===== src/rtl/bomb_sprite_ctrl_if.sv =====
`default_nettype none
// ============================================================================
// Module   : bomb_sprite_ctrl_if
// Brief    : Bomb placement handshake: requested tile plus one-cycle accept.
// Revision : 1.0 - initial release
// ============================================================================
interface bomb_sprite_ctrl_if;
    logic       place_req;
    logic [5:0] place_tx;
    logic [4:0] place_ty;
    logic       place_ack;

    // Game logic side: issues placement requests, receives the accept pulse
    modport master (
        output place_req,
        output place_tx,
        output place_ty,
        input  place_ack
    );

    // Bomb controller side
    modport slave (
        input  place_req,
        input  place_tx,
        input  place_ty,
        output place_ack
    );
endinterface
`default_nettype wire


===== src/rtl/bomb_sprite_ctrl.sv =====
`default_nettype none
// ============================================================================
// Module   : bomb_sprite_ctrl
// Brief    : Single-bomb lifecycle (fuse with end blink, blast) counted in
//            frames, plus a 2-stage pixel gate producing bomb-draw and
//            blast-cross enables in front of the 16x16 bomb sprite mask.
// Revision : 1.0 - initial release
// ============================================================================
module bomb_sprite_ctrl #(
    parameter int FUSE_FRAMES  = 180,
    parameter int BLINK_FRAMES = 60,
    parameter int BLAST_FRAMES = 30,
    parameter int RANGE        = 2,
    parameter int MAP_W        = 40,
    parameter int MAP_H        = 30
) (
    input  logic                     clk,
    input  logic                     rst_n,
    input  logic                     frame_tick,
    bomb_sprite_ctrl_if.slave        place,
    input  logic [9:0]               px,
    input  logic [9:0]               py,
    input  logic                     video_on,
    output logic [9:0]               mask_px,
    output logic [9:0]               mask_py,
    input  logic [2:0]               mask_col,
    output logic                     bomb_draw,
    output logic [2:0]               bomb_rgb,
    output logic                     blast_draw,
    output logic                     busy,
    output logic                     exploding,
    output logic                     explode_pulse,
    output logic [5:0]               bomb_tx,
    output logic [4:0]               bomb_ty
);

    localparam logic [7:0] c_fuse  = 8'(FUSE_FRAMES);
    localparam logic [7:0] c_blink = 8'(BLINK_FRAMES);
    localparam logic [7:0] c_blast = 8'(BLAST_FRAMES);
    localparam logic [5:0] c_range = 6'(RANGE);
    localparam logic [6:0] c_map_w = 7'(MAP_W);
    localparam logic [6:0] c_map_h = 7'(MAP_H);

    typedef enum logic [1:0] {
        S_IDLE    = 2'd0,
        S_ARMED   = 2'd1,
        S_EXPLODE = 2'd2
    } state_t;

    state_t     r_state, w_state_nxt;
    logic [7:0] r_cnt, w_cnt_nxt;
    logic       r_blink_vis, w_blink_nxt;
    logic [5:0] r_bomb_tx, w_tx_nxt;
    logic [4:0] r_bomb_ty, w_ty_nxt;
    logic       r_ack, w_ack_nxt;
    logic       r_xpl, w_xpl_nxt;
    logic       w_place_ok;

    // Pixel pipeline registers
    logic [9:0] r_px1, r_py1;
    logic       r_v1;
    logic       r_bomb_draw, r_blast_draw;
    logic [2:0] r_bomb_rgb;

    logic [5:0] w_ptx, w_pty, w_by6, w_dx, w_dy;
    logic       w_in_map, w_bomb_nxt, w_blast_nxt;

    assign w_place_ok = place.place_req
                        && ({1'b0, place.place_tx} < c_map_w)
                        && ({2'b0, place.place_ty} < c_map_h);

    // State register
    always_ff @(posedge clk or negedge rst_n) begin
        if (!rst_n) begin
            r_state <= S_IDLE;
        end else begin
            r_state <= w_state_nxt;
        end
    end

    // Next-state, counter, blink and pulse decode; placement beats frame_tick
    // because IDLE never looks at the tick
    always_comb begin
        w_state_nxt = r_state;
        w_cnt_nxt   = r_cnt;
        w_blink_nxt = r_blink_vis;
        w_tx_nxt    = r_bomb_tx;
        w_ty_nxt    = r_bomb_ty;
        w_ack_nxt   = 1'b0;
        w_xpl_nxt   = 1'b0;
        case (r_state)
            S_IDLE: begin
                if (w_place_ok) begin
                    w_state_nxt = S_ARMED;
                    w_tx_nxt    = place.place_tx;
                    w_ty_nxt    = place.place_ty;
                    w_cnt_nxt   = c_fuse;
                    w_blink_nxt = 1'b1;
                    w_ack_nxt   = 1'b1;
                end
            end
            S_ARMED: begin
                if (frame_tick) begin
                    if (r_cnt <= c_blink) begin
                        w_blink_nxt = ~r_blink_vis;
                    end
                    if (r_cnt == 8'd1) begin
                        w_state_nxt = S_EXPLODE;
                        w_cnt_nxt   = c_blast;
                        w_xpl_nxt   = 1'b1;
                    end else if (r_cnt > 8'd1) begin
                        w_cnt_nxt = r_cnt - 8'd1;
                    end
                end
            end
            S_EXPLODE: begin
                if (frame_tick) begin
                    if (r_cnt == 8'd1) begin
                        w_state_nxt = S_IDLE;
                    end else if (r_cnt > 8'd1) begin
                        w_cnt_nxt = r_cnt - 8'd1;
                    end
                end
            end
            default: begin
                w_state_nxt = S_IDLE;
            end
        endcase
    end

    // Lifecycle data registers: counter, blink phase, latched tile, pulses
    always_ff @(posedge clk or negedge rst_n) begin
        if (!rst_n) begin
            r_cnt       <= 8'd0;
            r_blink_vis <= 1'b1;
            r_bomb_tx   <= 6'd0;
            r_bomb_ty   <= 5'd0;
            r_ack       <= 1'b0;
            r_xpl       <= 1'b0;
        end else begin
            r_cnt       <= w_cnt_nxt;
            r_blink_vis <= w_blink_nxt;
            r_bomb_tx   <= w_tx_nxt;
            r_bomb_ty   <= w_ty_nxt;
            r_ack       <= w_ack_nxt;
            r_xpl       <= w_xpl_nxt;
        end
    end

    // Tile-space distances taken as max-min so the cross never wraps at edges
    assign w_ptx    = r_px1[9:4];
    assign w_pty    = r_py1[9:4];
    assign w_by6    = {1'b0, r_bomb_ty};
    assign w_dx     = (w_ptx >= r_bomb_tx) ? (w_ptx - r_bomb_tx) : (r_bomb_tx - w_ptx);
    assign w_dy     = (w_pty >= w_by6) ? (w_pty - w_by6) : (w_by6 - w_pty);
    assign w_in_map = ({1'b0, w_ptx} < c_map_w) && ({1'b0, w_pty} < c_map_h);

    assign w_bomb_nxt  = r_v1 && (r_state == S_ARMED) && r_blink_vis
                         && (w_ptx == r_bomb_tx) && (w_pty == w_by6)
                         && (mask_col != 3'd0);
    assign w_blast_nxt = r_v1 && (r_state == S_EXPLODE) && w_in_map
                         && (((w_pty == w_by6) && (w_dx <= c_range))
                          || ((w_ptx == r_bomb_tx) && (w_dy <= c_range)));

    // Stage 1: capture scan position; these registers address the sprite mask
    always_ff @(posedge clk or negedge rst_n) begin
        if (!rst_n) begin
            r_px1 <= 10'd0;
            r_py1 <= 10'd0;
            r_v1  <= 1'b0;
        end else begin
            r_px1 <= px;
            r_py1 <= py;
            r_v1  <= video_on;
        end
    end

    // Stage 2: register the draw enables and the gated colour
    always_ff @(posedge clk or negedge rst_n) begin
        if (!rst_n) begin
            r_bomb_draw  <= 1'b0;
            r_bomb_rgb   <= 3'd0;
            r_blast_draw <= 1'b0;
        end else begin
            r_bomb_draw  <= w_bomb_nxt;
            r_bomb_rgb   <= w_bomb_nxt ? mask_col : 3'd0;
            r_blast_draw <= w_blast_nxt;
        end
    end

    assign place.place_ack = r_ack;
    assign mask_px         = r_px1;
    assign mask_py         = r_py1;
    assign bomb_draw       = r_bomb_draw;
    assign bomb_rgb        = r_bomb_rgb;
    assign blast_draw      = r_blast_draw;
    assign busy            = (r_state != S_IDLE);
    assign exploding       = (r_state == S_EXPLODE);
    assign explode_pulse   = r_xpl;
    assign bomb_tx         = r_bomb_tx;
    assign bomb_ty         = r_bomb_ty;

endmodule
`default_nettype wire


===== src/flat_wrapper.sv =====
// flat-port wrapper written by rule: the top's interface ports become plain ports
module bomb_sprite_ctrl_flat 
#(
    parameter int FUSE_FRAMES  = 180,
    parameter int BLINK_FRAMES = 60,
    parameter int BLAST_FRAMES = 30,
    parameter int RANGE        = 2,
    parameter int MAP_W        = 40,
    parameter int MAP_H        = 30
)
  (clk, rst_n, frame_tick, px, py, video_on, mask_px, mask_py, mask_col, bomb_draw, bomb_rgb, blast_draw, busy, exploding, explode_pulse, bomb_tx, bomb_ty, place_place_req, place_place_tx, place_place_ty, place_place_ack);
  bomb_sprite_ctrl_if place_i ();
  input  logic clk;
  input  logic rst_n;
  input  logic frame_tick;
  input  logic [9:0] px;
  input  logic [9:0] py;
  input  logic video_on;
  output logic [9:0] mask_px;
  output logic [9:0] mask_py;
  input  logic [2:0] mask_col;
  output logic bomb_draw;
  output logic [2:0] bomb_rgb;
  output logic blast_draw;
  output logic busy;
  output logic exploding;
  output logic explode_pulse;
  output logic [5:0] bomb_tx;
  output logic [4:0] bomb_ty;
  input wire logic [$bits(place_i.place_req)-1:0] place_place_req;
  input wire logic [$bits(place_i.place_tx)-1:0] place_place_tx;
  input wire logic [$bits(place_i.place_ty)-1:0] place_place_ty;
  output wire logic [$bits(place_i.place_ack)-1:0] place_place_ack;
  assign place_i.place_req = place_place_req;
  assign place_i.place_tx = place_place_tx;
  assign place_i.place_ty = place_place_ty;
  assign place_place_ack = place_i.place_ack;
  bomb_sprite_ctrl #(.FUSE_FRAMES(FUSE_FRAMES), .BLINK_FRAMES(BLINK_FRAMES), .BLAST_FRAMES(BLAST_FRAMES), .RANGE(RANGE), .MAP_W(MAP_W), .MAP_H(MAP_H)) u_core (.clk(clk), .rst_n(rst_n), .frame_tick(frame_tick), .place(place_i), .px(px), .py(py), .video_on(video_on), .mask_px(mask_px), .mask_py(mask_py), .mask_col(mask_col), .bomb_draw(bomb_draw), .bomb_rgb(bomb_rgb), .blast_draw(blast_draw), .busy(busy), .exploding(exploding), .explode_pulse(explode_pulse), .bomb_tx(bomb_tx), .bomb_ty(bomb_ty));
endmodule

===== config.mk =====
export PLATFORM = ihp-sg13g2
export DESIGN_NAME = bomb_sprite_ctrl_flat
export DESIGN_NICKNAME = d
export VERILOG_FILES = /design/src/rtl/bomb_sprite_ctrl_if.sv /design/src/rtl/bomb_sprite_ctrl.sv /design/src/flat_wrapper.sv
export SDC_FILE = /design/constraint.sdc
export NUM_CORES = 1
export LEC_CHECK = 0
export ABC_AREA = 1
export BUFFER_PORTS_ARGS = -buffer_cell sg13g2_buf_4
export CELL_PAD_IN_SITES_DETAIL_PLACEMENT = 2
export CELL_PAD_IN_SITES_GLOBAL_PLACEMENT = 2
export CORE_MARGIN = 22
export CORE_UTILIZATION = 34
export CTS_BUF_LIST = sg13g2_buf_4
export DETAILED_ROUTE_END_ITERATION = 7
export PLACE_DENSITY_LB_ADDON = 0.1
export SLEW_MARGIN = 20
export SYNTH_ARGS = -nofsm -noshare
export SYNTH_HDL_FRONTEND = slang
export SYNTH_SLANG_ARGS = --single-unit

===== constraint.sdc =====
create_clock -name clk -period 1.8 [get_ports clk]
set_clock_uncertainty 0.2 [all_clocks]
set_input_delay 0.27 -clock clk [delete_from_list [all_inputs] [get_ports clk]]
set_output_delay 0.27 -clock clk [all_outputs]
set_load 0.03 [all_outputs]

==> results of run 1 <==
[power breakdown]
| group | switching (µW) | total, µW | internal, µW |
|---|---|---|---|
| clock | 268 | 463 | 195 |
| sequential | 161 | 1990 | 1830 |
| combinational | 991 | 1690 | 698 |
| total | 1420 | 4140 | 2720 |
[state kept, by name, summed over array words and instances, names as in the netlist, 2 cells and up]
register and cells:
u_core.bomb_ty 5, u_core.mask_px 10, u_core.r_cnt 8, u_core.r_state 2
u_core.bomb_tx 6, u_core.bomb_rgb 3, u_core.mask_py 10
[layer usage]
layer	wire length (µm)	up-vias
Metal5	0	-
Metal2	7060	1111
Metal3	5370	18
Metal1	-	1285
Metal4	136	0
[layout make-up]
class                   count  share of cell area (%)
clock buffers               9                    1.99
clock inverters             6                   0.496
inverters                  45                    3.94
multi-input cells         207                    30.8
flip-flops and latches     50                    37.3
repair buffers            118                    25.5
[final timing paths]
check,endpoint,slack [ps]
setup reg to reg,u_core.blast_draw,180
max in group asynchronous,u_core.bomb_rgb[0],890
hold / removal,u_core.bomb_tx[4],20
setup / recovery,u_core.blast_draw,180
hold reg to reg,u_core.r_blink_vis,130
min in group asynchronous,u_core.bomb_tx[2],40
[metrics by stage]
step           power [µW]  instances  worst slack [ps]  area [µm²]
2_1_floorplan        3080        305               302        4760
3_3_place_gp         3620        392               193        5960
3_5_place_dp         3670        392               172        5960
4_1_cts              4180        433               142        6540
5_1_grt              4400        435              6.33        6580
6_report             4140        435               185        6580
[cell families after synthesis]
family | share of synthesized area (%)
simple gates | 25.7
xor+xnor | 2.14
flops | 51.5
buf+inv | 5.95
compound gates | 11.3
mux | 3.43
[worst max-delay path, delay by kind of cell, from the launching register on]
kind / cells / cell delay, ps
AOI/OAI and AO/OA: 2 / 230
xor gates and xnor gates: 1 / 70
buffers and inverters: 2 / 80
DFF: 1 / 230
and+or+nand+nor: 9 / 650
[placed cells by master (no fill, tap or decap), drive strengths merged, types with 2 or more instances in the layout]
master       count
buf             99
nand2           59
inv             51
dfrbpq          50
nor2            34
dlygate4sd3     28
o21ai           24
a21oi           17
nand3           16
mux2             9
nor2b            8
nand4            8
a21o             8
xnor2            6
a22oi            5
nand2b           5
and2             3
nor4             2
[repair_timing]
item                                    4_1_cts  5_1_grt
setup buffers                                 0        0
endpoints found under the setup margin        0        1
gates resized for setup                       0        1
hold buffers                                 26        2
endpoints found under the hold margin        26        2
==> impl_metrics.json, run 1 <==
{
  "reg2reg_depth": 14,
  "drv_fanout": 0,
  "r2r_start": "u_core.mask_py[7]",
  "critical_path_class": "reg -> reg",
  "synth_top_area_share_pct": 51.5,
  "grt_use_total_pct": 6.59,
  "grt_pass1_wl_um": 19300,
  "portBuffers": 78,
  "wire_per_inst_um": 28.9,
  "slew_viol_final": 0,
  "totalNegativeSetupSlack_ps": 0,
  "gr-total-overflow": 0,
  "htree_levels": 3,
  "synth.top_cells.by_count": "50 x dfrbpq_1, 40 x nand2_1, 37 x inv_1",
  "drt_iter0_drc": 97,
  "synthToLayoutAreaGrowth_pct": 38.3,
  "ant_nets": 0,
  "peakVddDrop_v": 0.00934,
  "insertion_delay_ps": 230,
  "period_needed_ps": 1620,
  "cts.clk_slew.worst_paths_ps": 50,
  "crit_path_start": "u_core.mask_py[7]",
  "antenna_found_initial": 0,
  "use_metal2_pct": 17.2,
  "fin_crit_sh_pct": 89.7,
  "drive_gt1_share_pct": 29.9,
  "taps": 0,
  "clock.fmax_mhz": 619,
  "cp.required_ps": 1710,
  "fp.dieH_um": 162,
  "avgSynthCellArea_um2": 15.6,
  "fin_util_pct": 47.5,
  "ys_seq_elements": 50,
  "yosysSeqAreaShare_pct": 51.5,
  "cap_violations": 0,
  "synth_area_leader_cell": "dfrbpq_1",
  "start_kind": "flop",
  "synthCells": 305,
  "grt_pass1_vias": 2733,
  "slew_headroom_pct": 89.6,
  "core_um2": 13800,
  "clockRootBuffer": "buf_4",
  "cp-end-kind": "flop",
  "rows": 31,
  "dpl.hpwl_um": 9890,
  "synth_top_flop_cell": "dfrbpq_1",
  "tightest_slew_ps": 260,
  "rsz0062_at_grt": "no",
  "grtUsagemetal4_pct": 0,
  "cts_sinks": 50,
  "cts_tree": "done",
  "cts_buffers": 9,
  "yosysUniqueCellTypes": 26,
  "die_x_um": 162,
  "min-delay-start": "place_place_tx[4]",
  "boundaryPins": 79,
  "final-seq-area_um2": 2450,
  "worst-path-max-fanout": 6,
  "hp-class": "in -> reg",
  "slowest_stage": "dfrbpq_1",
  "top_usage_layer": "Metal2",
  "use_metal3_pct": 10.0,
  "routabilityCongestion": 0.560,
  "status": "finished clean",
  "p_per_area_nw_per_um2": 629,
  "grt_max_degree": 9,
  "leakage_uw": 0.493,
  "clock_path_buffers": 2,
  "num-fill-cells": 883,
  "whs_ps": 21.4,
  "drt_pass1_iterations": 4,
  "dieArea_um2": 26300,
  "initial_core_util_pct": 34.4,
  "multi_input_area_um2": 2020,
  "cp_common_cell": "nand2_2",
  "drt_wl_total_um": 12600,
  "synth_nets": 344,
  "yosys-top-cells-area": "dfrbpq_1 51%, nand2_1 6.1%, o21ai_1 4.6%",
  "arrival_ps": 1520,
  "antenna_cells": 0,
  "hold_violations": 0,
  "fin_nets": 470,
  "synthesis.area_um2": 4760,
  "setup_viol_count_final": 0,
  "max_stage_delay_ps": 230,
  "vias_per_cell": 5.55,
  "vias": 2414,
  "path_cells": "inv_2 > nand2_2 > inv_2 > nor2_2 > nand2_2 > o21ai_1 > nand2_2 > nand2_2 > nor2b_1 > nor2_1 > xnor2_1 > nor2_1 > nand3_1 > a21oi_1",
  "synth_most_common_cell": "dfrbpq_1",
  "yosysWarnings": 1,
  "drc": 0,
  "holdPathStages": 3
}
Note: power is estimated with default switching activity, not from simulation.
==> inputs of run 2 (changes only) <==
--- a/config.mk
+++ b/config.mk
@@ -11,9 +11,11 @@
 export CELL_PAD_IN_SITES_GLOBAL_PLACEMENT = 2
 export CORE_MARGIN = 22
 export CORE_UTILIZATION = 34
-export CTS_BUF_LIST = sg13g2_buf_4
+export CTS_BUF_LIST = sg13g2_buf_4 sg13g2_buf_8
+export CTS_CLUSTER_DIAMETER = 40
 export DETAILED_ROUTE_END_ITERATION = 7
 export PLACE_DENSITY_LB_ADDON = 0.1
+export REMOVE_ABC_BUFFERS = 1
 export SLEW_MARGIN = 20
 export SYNTH_ARGS = -nofsm -noshare
 export SYNTH_HDL_FRONTEND = slang
==> impl_metrics.json, run 2 (synthesized netlist as in run 1, its figures left out) <==
{
  "status": "finished clean",
  "rows": 31,
  "boundaryPins": 79,
  "dieArea_um2": 26300,
  "worst-path-max-fanout": 7,
  "routabilityCongestion": 0.550,
  "power.total_uw": 4150,
  "final_common_cell": "buf_4",
  "fin_crit_sh_pct": 92.6,
  "p_sw_uw": 1420,
  "ctsResizeCount": 0,
  "whs_ps": 31.5,
  "grt_use_total_pct": 6.81,
  "place_area_um2": 5970,
  "leakage_uw": 0.488,
  "synthToLayoutAreaGrowth_pct": 39.1,
  "finalNonFillerCells": 439,
  "metal3WireLength_um": 5400,
  "cts.clk_slew.worst_paths_ps": 50,
  "dp.cells": 393,
  "gr-total-overflow": 0,
  "portBuffers": 78,
  "critical_path_class": "in -> reg",
  "hp-class": "in -> reg",
  "peakVddDrop_v": 0.00773,
  "tightest_slew_ps": 247,
  "start_kind": "input port",
  "grt_max_degree": 9,
  "wl_metal4_um": 150,
  "vias_per_cell": 5.57,
  "drt_wl_total_um": 12700,
  "cts_sinks": 50,
  "totalNegativeSetupSlack_ps": 0,
  "layout_common_cells": "87 x buf_4, 50 x dfrbpq_1, 43 x inv_1",
  "period_needed_ps": 1670,
  "antenna_found_initial": 0,
  "arrival_ps": 1580,
  "fp.dieH_um": 162,
  "power_frac_clock_pct": 11.0,
  "wl_metal2_um": 7170,
  "htree_levels": 3,
  "p_sw_share_pct": 34.3,
  "clockRootBuffer": "buf_4",
  "drt_iter0_drc": 103,
  "p_comb_share_pct": 41.2,
  "core_um2": 13800,
  "initial_core_util_pct": 34.4,
  "grt_pass1_wl_um": 19800,
  "cp-end-kind": "flop",
  "insertion_delay_ps": 230,
  "clock_path_buffers": 2,
  "dpl.hpwl_um": 10000,
  "antenna_cells": 0,
  "grt_pass1_vias": 2764,
  "drive_gt1_share_pct": 29.8,
  "p_per_area_nw_per_um2": 627,
  "drc": 0,
  "vias": 2444,
  "drt_pass1_iterations": 4,
  "cts_tree": "done",
  "cap_violations": 0,
  "slew_viol_final": 0,
  "drv_fanout": 0,
  "taps": 0,
  "setup_viol_count_final": 0,
  "die_x_um": 162,
  "fin_nets": 474,
  "rsz0062_at_grt": "no",
  "cp.required_ps": 1710,
  "slew_headroom_pct": 90.2,
  "final_area_um2": 6620,
  "seqPwrFrac_pct": 47.9,
  "num-fill-cells": 891,
  "wire_per_inst_um": 29.0,
  "ant_nets": 0,
  "cts_buffers": 9,
  "power.internal_uw": 2720,
  "hold_violations": 0,
  "clock.fmax_mhz": 600
}
-- run 2: cell types whose count changed in the layout (fill, tap and decap cells not counted) --
cell / change
buf_2: +2
buf_1: +1
dfrbpq_1: +1
dfrbpq_2: -1
dlygate4sd3_1: +1
-- run 2: final cells by class --
cell class	instances	area [µm²]	share of cell area [%]
sequential	50	2450	37.0
inverter	45	259	3.92
timing repair buffer	122	1720	26.0
clock inverter	6	32.7	0.493
clock buffer	9	131	1.97
multi-input combinational	207	2020	30.6
-- run 2: final timing paths --
path / startpoint / endpoint / slack [ps] / cells past startpoint
setup / recovery: place_place_tx[4] / u_core.r_cnt[1] / 130 / 9
hold / removal: place_place_tx[1] / u_core.bomb_tx[1] / 30 / 2
setup reg to reg: u_core.mask_py[7] / u_core.blast_draw / 160 / 14
hold reg to reg: u_core.r_blink_vis / u_core.r_blink_vis / 130 / 1
max in group asynchronous: rst_n / u_core.mask_py[9] / 890 / 3
min in group asynchronous: rst_n / u_core.mask_px[2] / 50 / 1
-- run 2: stage by stage --
stage          utilization, %  worst slack [ps]
4_1_cts                  47.2               156
3_5_place_dp             43.1               187
3_3_place_gp             43.1               231
5_1_grt                  47.8              22.1
6_report                 47.8               132
2_1_floorplan               -               279
-- run 2: critical path, stage by stage --
cell	delay, ps
dlygate4sd3_1	360
buf_4	80
o21ai_1	90
nand3_1	130
a22oi_1	120
nand2_1	130
buf_1	160
a21oi_1	150
a22oi_1	80
-- run 2: per-layer routing --
metal | track usage (%) | up-vias | share of wire, %
Metal3 | 10.1 | 25 | 42
Metal1 | - | 1296 | -
Metal2 | 18.1 | 1123 | 56
Metal4 | 0 | 0 | 1.2
Metal5 | 0 | - | 0
-- run 2: power by group through the flow --
stage	combinational (µW)	sequential [µW]	clock, µW
2_1_floorplan	978	2100	0
3_3_place_gp	1630	2000	0
3_5_place_dp	1680	2010	0
4_1_cts	1720	1990	466
5_1_grt	1900	2010	517
6_report	1710	1980	456
-- run 2: what timing repair did --
action | 4_1_cts | 5_1_grt
setup endpoints to repair | 0 | 2
endpoints found under the hold margin | 25 | 4
hold buffers | 25 | 4
setup buffers | 0 | 2
==> inputs of run 3 (changes only) <==
--- a/config.mk
+++ b/config.mk
@@ -9,11 +9,13 @@
 export BUFFER_PORTS_ARGS = -buffer_cell sg13g2_buf_4
 export CELL_PAD_IN_SITES_DETAIL_PLACEMENT = 2
 export CELL_PAD_IN_SITES_GLOBAL_PLACEMENT = 2
-export CORE_MARGIN = 22
+export CORE_ASPECT_RATIO = 0.5
+export CORE_MARGIN = 30
 export CORE_UTILIZATION = 34
 export CTS_BUF_LIST = sg13g2_buf_4 sg13g2_buf_8
 export CTS_CLUSTER_DIAMETER = 40
 export DETAILED_ROUTE_END_ITERATION = 7
+export GPL_ROUTABILITY_DRIVEN = 1
 export PLACE_DENSITY_LB_ADDON = 0.1
 export REMOVE_ABC_BUFFERS = 1
 export SLEW_MARGIN = 20
==> impl_metrics.json, run 3 (synthesized netlist as in run 1, its figures left out) <==
{
  "status": "finished clean",
  "reg2reg_depth": 11,
  "grt_max_degree": 9,
  "wl_metal4_um": 99,
  "synthToLayoutAreaGrowth_pct": 38.4,
  "initial_core_util_pct": 34.2,
  "portBuffers": 78,
  "fin_nets": 468,
  "start_kind": "flop",
  "p_comb_share_pct": 39.2,
  "vias": 2410,
  "dpl_worst_slack_ps": 173,
  "cts_buffers": 9,
  "taps": 0,
  "rows": 22,
  "insertion_delay_ps": 180,
  "wire_per_inst_um": 30.6,
  "leakage_uw": 0.496,
  "worstReg2RegEnd": "u_core.blast_draw",
  "drt_pass1_iterations": 4,
  "cp.required_ps": 1660,
  "p_per_area_nw_per_um2": 667,
  "fin_crit_sh_pct": 92.6,
  "vias_per_cell": 5.57,
  "antenna_found_initial": 0,
  "tightest_slew_ps": 330,
  "slew_viol_final": 0,
  "clock.fmax_mhz": 600,
  "num-fill-cells": 897,
  "hold_violations": 0,
  "boundaryPins": 79,
  "metal3WireLength_um": 4490,
  "final_common_cell": "buf_4",
  "r2r_start": "u_core.mask_py[6]",
  "slowest_stage": "dfrbpq_1",
  "min-delay-start": "place_place_tx[2]",
  "hp-class": "in -> reg",
  "layout_common_cells": "78 x buf_4, 50 x dfrbpq_1, 43 x inv_1",
  "critical_path_buf_inv_count": 0,
  "period_needed_ps": 1670,
  "multi_input_area_um2": 2030,
  "seqPwrFrac_pct": 45.3,
  "whs_ps": 51.6,
  "cts_sinks": 50,
  "die_x_um": 227,
  "p_sw_share_pct": 33.5,
  "max_stage_delay_ps": 240,
  "crit_family": "simple AND/OR/NAND/NOR gates",
  "peakVddDrop_v": 0.00682,
  "setup_slack_ps": 133,
  "cap_violations": 0,
  "grt_pass1_wl_um": 19500,
  "routabilityCongestion": 0.464,
  "core_um2": 13900,
  "clockRootBuffer": "buf_8",
  "arrival_ps": 1520,
  "final-seq-area_um2": 2450,
  "holdPathStages": 3,
  "dieArea_um2": 32600,
  "fp.dieH_um": 144,
  "antenna_cells": 0,
  "cp-end-kind": "flop",
  "drive_gt1_share_pct": 30.0,
  "drt_wl_total_um": 13200,
  "worst-path-max-fanout": 6,
  "clock_path_buffers": 2,
  "cts_tree": "done",
  "p_sw_uw": 1470,
  "power.internal_uw": 2920,
  "setup_viol_count_final": 0,
  "ant_nets": 0,
  "wl_metal2_um": 8640,
  "path_cells": "nor2_2 > nor2_2 > nand2_2 > o21ai_1 > nand2_2 > a21oi_1 > nor2_1 > xnor2_1 > nor2_1 > nand3_1 > a21oi_1",
  "slew_headroom_pct": 86.9,
  "r2r_slack_ps": 130,
  "power_frac_clock_pct": 15.4,
  "drt_iter0_drc": 74,
  "grt_pass1_vias": 2696,
  "maxUsedRoutingLayer": "Metal4",
  "critical_path_class": "reg -> reg",
  "min_to": "u_core.bomb_tx[2]",
  "dpl.hpwl_um": 10700,
  "drv_fanout": 0,
  "gr-total-overflow": 0,
  "grt_use_total_pct": 5.44,
  "htree_levels": 3,
  "drc": 0,
  "cts.clk_slew.worst_paths_ps": 40
}
-- run 3: worst max-delay path by stage --
stage / start / to / slack, ps / cells past startpoint
after floorplan: place_place_tx[4] / u_core.r_blink_vis / 280 / 5
after detailed placement: u_core.mask_py[6] / u_core.blast_draw / 170 / 11
after global routing: u_core.mask_py[6] / u_core.blast_draw / -10 / 11
after CTS: u_core.mask_py[6] / u_core.blast_draw / 140 / 11
final: u_core.mask_py[6] / u_core.blast_draw / 130 / 11
after global placement: u_core.mask_px[8] / u_core.blast_draw / 190 / 12
-- run 3: per-stage QoR --
stage / cell area (µm²) / power (µW) / TNS, ps / utilization [%] / cells
floorplan: 4730 / 3070 / 0 / - / 302
global placement: 5980 / 3620 / 0 / 43.0 / 395
CTS: 6570 / 4420 / 0 / 47.3 / 431
detailed placement: 5980 / 3690 / 0 / 43.0 / 395
finish: 6580 / 4390 / 0 / 47.4 / 433
global route: 6580 / 4660 / -14.3 / 47.4 / 433
-- run 3: area by class of cell --
type | instances | area share [%]
flip-flops and latches | 50 | 37.2
multi-input cells | 207 | 30.8
repair buffers | 116 | 24.3
inverters | 45 | 3.94
clock buffers | 9 | 3.22
clock inverters | 6 | 0.496
-- run 3: worst register-to-register path, stage by stage (launching register included) --
cell      delay (ps)
dfrbpq_1         240
nor2_2           100
nor2_2           110
nand2_2           80
o21ai_1          150
nand2_2          150
a21oi_1          120
nor2_1            60
xnor2_1          100
nor2_1            60
nand3_1           80
a21oi_1           80
-- run 3: metal layers --
| layer | vias up | track usage, % |
|---|---|---|
| Metal5 | - | 0 |
| Metal4 | 0 | 0 |
| Metal3 | 12 | 7.01 |
| Metal2 | 1109 | 15.9 |
| Metal1 | 1289 | - |
-- run 3: timing repair --
action | CTS | global route
endpoints found under the hold margin | 21 | 0
resized for setup | 0 | 1
endpoints found under the setup margin | 0 | 1
hold buffers | 21 | 0
setup buffers | 0 | 2
-- run 3: power by group through the flow --
| stage | sequential (µW) | clock [µW] | combinational (µW) |
|---|---|---|---|
| global placement | 2000 | 0 | 1620 |
| detailed placement | 2010 | 0 | 1690 |
| floorplan | 2100 | 0 | 978 |
| CTS | 1990 | 698 | 1730 |
| global route | 2010 | 740 | 1910 |
| finish | 1990 | 679 | 1720 |
